## src/rtl/riscv_div.sv

```systemverilog
// riscv_div: RV32M divider (DIV/DIVU/REM/REMU) built on radix-2 restoring division.
// One quotient bit per cycle for 32 cycles, then one sign-correction cycle.
// Divide-by-zero and signed overflow resolve at accept time and reach DONE one edge later.
// Ports:
//   clk, rst_n          clock, asynchronous active-low reset
//   in_valid / in_ready request handshake; in_ready = unit idle
//   op                  00 DIV, 01 DIVU, 10 REM, 11 REMU
//   rs1, rs2            dividend, divisor
//   out_valid/out_ready result handshake; rd holds quotient or remainder
//   flush               synchronous abort of any in-flight operation
module riscv_div #(
  parameter int unsigned WIDTH = 32
) (
  input  logic             clk,
  input  logic             rst_n,
  input  logic             in_valid,
  output logic             in_ready,
  input  logic [1:0]       op,
  input  logic [WIDTH-1:0] rs1,
  input  logic [WIDTH-1:0] rs2,
  output logic             out_valid,
  input  logic             out_ready,
  output logic [WIDTH-1:0] rd,
  input  logic             flush
);

  localparam int unsigned W  = WIDTH;
  localparam int unsigned CW = $clog2(WIDTH);

  typedef enum logic [1:0] {IDLE, CALC, FIX, DONE} state_t;

  state_t         state_q, state_d;
  logic           is_rem_q;
  logic           neg_quo_q;
  logic           neg_rem_q;
  logic           special_q;
  logic [W-1:0]   dvsr_q;
  logic [W-1:0]   quo_q;
  logic [W-1:0]   rem_q;
  logic [CW-1:0]  cnt_q;

  logic           accept;
  logic           is_signed;
  logic           rs1_neg, rs2_neg;
  logic [W-1:0]   rs1_abs, rs2_abs;
  logic           div_zero, overflow, special;
  logic [W-1:0]   special_val;
  logic [W:0]     rem_shift, diff;
  logic [W-1:0]   quo_fix, rem_fix, result;

  assign in_ready = (state_q == IDLE);
  assign accept   = in_valid && in_ready && !flush;

  // Operand conditioning at accept: magnitudes, result signs and the corner cases
  always_comb begin
    is_signed   = ~op[0];
    rs1_neg     = is_signed & rs1[W-1];
    rs2_neg     = is_signed & rs2[W-1];
    rs1_abs     = rs1_neg ? W'(W'(0) - rs1) : rs1;
    rs2_abs     = rs2_neg ? W'(W'(0) - rs2) : rs2;
    div_zero    = (rs2 == '0);
    overflow    = is_signed && (rs1 == {1'b1, {(W-1){1'b0}}}) && (rs2 == '1);
    special     = div_zero | overflow;
    special_val = '0;
    if (div_zero) begin
      special_val = op[1] ? rs1 : '1;
    end else begin
      // signed overflow: quotient is the most negative value, remainder zero
      special_val = op[1] ? '0 : rs1;
    end
  end

  // One restoring step: shift next dividend bit into the partial remainder, trial subtract
  always_comb begin
    rem_shift = {rem_q, quo_q[W-1]};
    diff      = rem_shift - {1'b0, dvsr_q};
  end

  // Sign correction and result select for the FIX cycle
  always_comb begin
    quo_fix = neg_quo_q ? W'(W'(0) - quo_q) : quo_q;
    rem_fix = neg_rem_q ? W'(W'(0) - rem_q) : rem_q;
    result  = special_q ? rem_q : (is_rem_q ? rem_fix : quo_fix);
  end

  // Next-state logic; flush overrides every other transition
  always_comb begin
    state_d = state_q;
    case (state_q)
      IDLE: if (accept) state_d = special ? FIX : CALC;
      CALC: if (cnt_q == CW'(W - 1)) state_d = FIX;
      FIX:  state_d = DONE;
      DONE: if (out_ready) state_d = IDLE;
      default: state_d = IDLE;
    endcase
    if (flush) state_d = IDLE;
  end

  // State register
  always_ff @(posedge clk or negedge rst_n) begin
    if (!rst_n) state_q <= IDLE;
    else        state_q <= state_d;
  end

  // Datapath and registered outputs
  always_ff @(posedge clk or negedge rst_n) begin
    if (!rst_n) begin
      is_rem_q  <= 1'b0;
      neg_quo_q <= 1'b0;
      neg_rem_q <= 1'b0;
      special_q <= 1'b0;
      dvsr_q    <= '0;
      quo_q     <= '0;
      rem_q     <= '0;
      cnt_q     <= '0;
      out_valid <= 1'b0;
      rd        <= '0;
    end else begin
      if (accept) begin
        is_rem_q  <= op[1];
        neg_quo_q <= rs1_neg ^ rs2_neg;
        neg_rem_q <= rs1_neg;
        special_q <= special;
        dvsr_q    <= rs2_abs;
        // dividend shifts out of the top of quo_q while quotient bits enter at the bottom
        quo_q     <= rs1_abs;
        // special cases park their final answer in rem_q
        rem_q     <= special ? special_val : '0;
        cnt_q     <= '0;
      end else if (state_q == CALC) begin
        cnt_q <= cnt_q + CW'(1);
        quo_q <= {quo_q[W-2:0], ~diff[W]};
        rem_q <= diff[W] ? rem_shift[W-1:0] : diff[W-1:0];
      end
      out_valid <= (state_d == DONE);
      if (state_q == FIX && state_d == DONE) rd <= result;
    end
  end

endmodule

```

## config.mk

```make
export PLATFORM = asap7
export DESIGN_NAME = riscv_div
export DESIGN_NICKNAME = d
export VERILOG_FILES = /design/src/rtl/riscv_div.sv
export SDC_FILE = /design/constraint.sdc
export NUM_CORES = 1
export LEC_CHECK = 0
export ABC_AREA = 1
export BUFFER_PORTS_ARGS = -buffer_cell BUFx2_ASAP7_75t_R
export CAP_MARGIN = 0
export CORE_MARGIN = 1
export CORE_UTILIZATION = 50
export CORNER = TC
export CTS_BUF_LIST = BUFx2_ASAP7_75t_R
export DETAILED_ROUTE_END_ITERATION = 7
export PLACE_DENSITY = 0.7
export SLEW_MARGIN = 20
export SYNTH_ARGS = -nofsm -noshare
export SYNTH_HDL_FRONTEND = slang
export SYNTH_SLANG_ARGS = --single-unit
export TNS_END_PERCENT = 1
```

## constraint.sdc

```tcl
# times in ps, capacitances in fF
create_clock -name clk -period 510 [get_ports clk]
set_input_delay 127.5 -clock clk [delete_from_list [all_inputs] [get_ports clk]]
set_output_delay 127.5 -clock clk [all_outputs]
set_load 1 [all_outputs]
```

==> metrics <==
status=complete, no violations; Detailed Place HPWL=4572 µm; Tmin final=457.5 ps; Mean Syn Cell Area=0.1172 µm²; total CTS buffers=17; Hold Path Class=in2async; Max VDD drop=4.883 mV; DIE HEIGHT=23.20 µm; CTS resizes=0; fin nets=2204; Slew Limit Headroom=0.3951; Gate Count Post-Synth=1918; setup bufs post-CTS=0; setup ws final=52.49 ps; worst slew pin tran=193.6 ps; DRC viols=0; RSZ-0062 raised after global routing=false; critical path launch point type=flip-flop; DRT Pass-1 Iters=4; Root Buffer=BUFx2; max_cap viols=0; CP cell instances=FAx1, NAND2x1, AOI21x1, NAND2x1, AOI21x1, OAI21x1, NAND3x1, NAND2x2, BUFx6f, AOI21x1, NAND2x1, AOI21x1; Overflow after GRT=0; DRT antenna net count=0; GPL Wtd Cong=0.6108; number of port buffers=104; clk buf depth=2; Skew-Pair Late Insertion Delay=95 ps; share of layout cells above drive strength 1=0.2490; CP Data Arrival Time=532 ps; M2 Wirelength=2013 µm; pre-CTS WS=12.77 ps; Max Slew Vio Count=0; worst stage delay on the critical path=106 ps; P&R area growth vs syn=7.609%; period utilization=0.8971; H-tree levels=4; die span in x=23.20 µm; Tot GR Track Use=0.1252; Crit-path slowest cell=DFFASRHQNx1; wire length on M4=541 µm; Synth Cell Area=224.8 µm²; total wire length=5556 µm; Setup crit end kind=flip-flop; Cell variety after synth=38; total number of vias=17164; clock transition at the registers of the reported paths=41 ps; M3 wire len=2869 µm; Avg WL per Cell=2.415 µm; sequential fraction of the synthesis area=0.2361; vias per cell=7.459; I/O pin count=105; Clock Sinks=140; Die ar.=538.3 µm²; total power=2.694 mW; n_diodes=0; power per cell area=11140 nW/µm²; initial core utilization=0.5042; CTS tree=built; largest net degree at the start of global routing=97; Core Area=445.8 µm²; Synth Register Bits=140; Yosys warnings=1; most common cell after layout, fill and taps aside=NAND2x1; final-report setup violation count=0; Static Leakage=166.1 nW; cts hold-fix bufs=0; kind of critical path=reg2reg; FMAX=2.186 GHz; final hold slack=47.26 ps; starting DRC count in detailed routing=373; Layout Skew=10.08 ps; Buf/Inv on CP=1; Final Util=0.5425; vias in the first global route=15269; Top delay family on crit path=flip-flops; most frequent cells in the layout=NAND2x1 (259), INVx1 (230), NOR2x1 (208), AOI21x1 (156), OAI21x1 (150); first-pass GRT wire length=8356 µm; final hold vios=0; Critical Path RT=584 ps; Rows=78; most frequent CP cell=AOI21x1; Post-Route Setup TNS=0 ps; Critical Path Fanout Max=17
[layout make-up]
| class | count | area [µm²] |
|---|---|---|
| multi-input combinational | 1439 | 152.1 |
| fill | 2444 | 203.9 |
| inverter | 230 | 10.06 |
| sequential | 140 | 53.07 |
| tap | 156 | 4.549 |
| clock inverter | 13 | 1.166 |
| clock buffer | 19 | 1.385 |
| tie | 140 | 6.124 |
| timing repair buffer | 164 | 13.38 |
[state kept, by name (all words and copies together), names as in the netlist]
name / cells
rd: 32
out_valid: 1
neg_rem_q: 1
neg_quo_q: 1
rem_q: 32
is_rem_q: 1
dvsr_q: 32
cnt_q: 5
state_q: 2
quo_q: 32
special_q: 1
[metal layers]
layer,up-vias,part of all wire,global-route usage
M1,6500,-,-
M2,9504,0.36,0.2919
M3,1029,0.52,0.2645
M4,123,0.097,0.02719
M5,8,0.022,0.02491
M6,0,0.0018,0
M7,-,0,0
[kinds of logic after synthesis]
family / share of synthesized area
AND/OR/NAND/NOR: 0.3039
buffers and inverters: 0.08686
flip-flops: 0.2361
AO/OA/AOI/OAI: 0.2706
adder cells (fa/ha/maj): 0.002076
other: 0.0001946
XOR/XNOR: 0.1003
[power by group]
group	internal [mW]	switching [mW]
clock	0.0505	0.137
sequential	0.401	0.121
combinational	0.831	1.15
total	1.28	1.41
[cells in the mapped netlist (all sizes together)]
cell type | count | area share
AOI211 | 2 | 0.0016
OR4 | 6 | 0.0027
DFFASRHQN | 140 | 0.24
FA | 1 | 0.00091
NAND3 | 22 | 0.016
AOI22 | 4 | 0.0026
BUF | 108 | 0.042
NOR3 | 12 | 0.0086
AO32 | 29 | 0.015
OR2 | 5 | 0.0019
NAND2 | 269 | 0.11
AO221 | 3 | 0.0019
OR3 | 23 | 0.0090
INV | 230 | 0.045
MAJ | 2 | 0.0012
XNOR2 | 43 | 0.031
OAI21 | 150 | 0.078
NOR2 | 216 | 0.086
AOI21 | 156 | 0.081
AND4 | 18 | 0.0082
AO22 | 4 | 0.0023
XOR2 | 97 | 0.069
AO21 | 148 | 0.058
OA22 | 3 | 0.0019
OAI22 | 5 | 0.0032
OA21 | 55 | 0.025
AND3 | 44 | 0.017
TIEHI | 1 | 0.00019
OA211 | 1 | 0.00052
AND2 | 120 | 0.047
AND5 | 1 | 0.00052
[stage by stage]
step,std cells,instance area (µm²)
floorplan,2057,230.8
global placement,2269,239.3
detailed placement,2269,239.3
CTS,2301,241.9
global route,2301,241.9
finish,2301,241.9
[path summary, 6_finish.rpt]
path                            startpoint          to  slack, ps  depth (start not counted)
worst min register to register      rd[26]      rd[26]         69                          3
worst max-delay path              rem_q[0]    rem_q[4]         52                         12
worst max register to register    rem_q[0]    rem_q[4]         52                         12
max in group asynchronous            rst_n    quo_q[5]        312                          2
min in group clk                    rs2[0]   dvsr_q[0]         51                          2
worst min-delay path                 rst_n  dvsr_q[27]         47                          1
(Power assumes the default switching activity.)
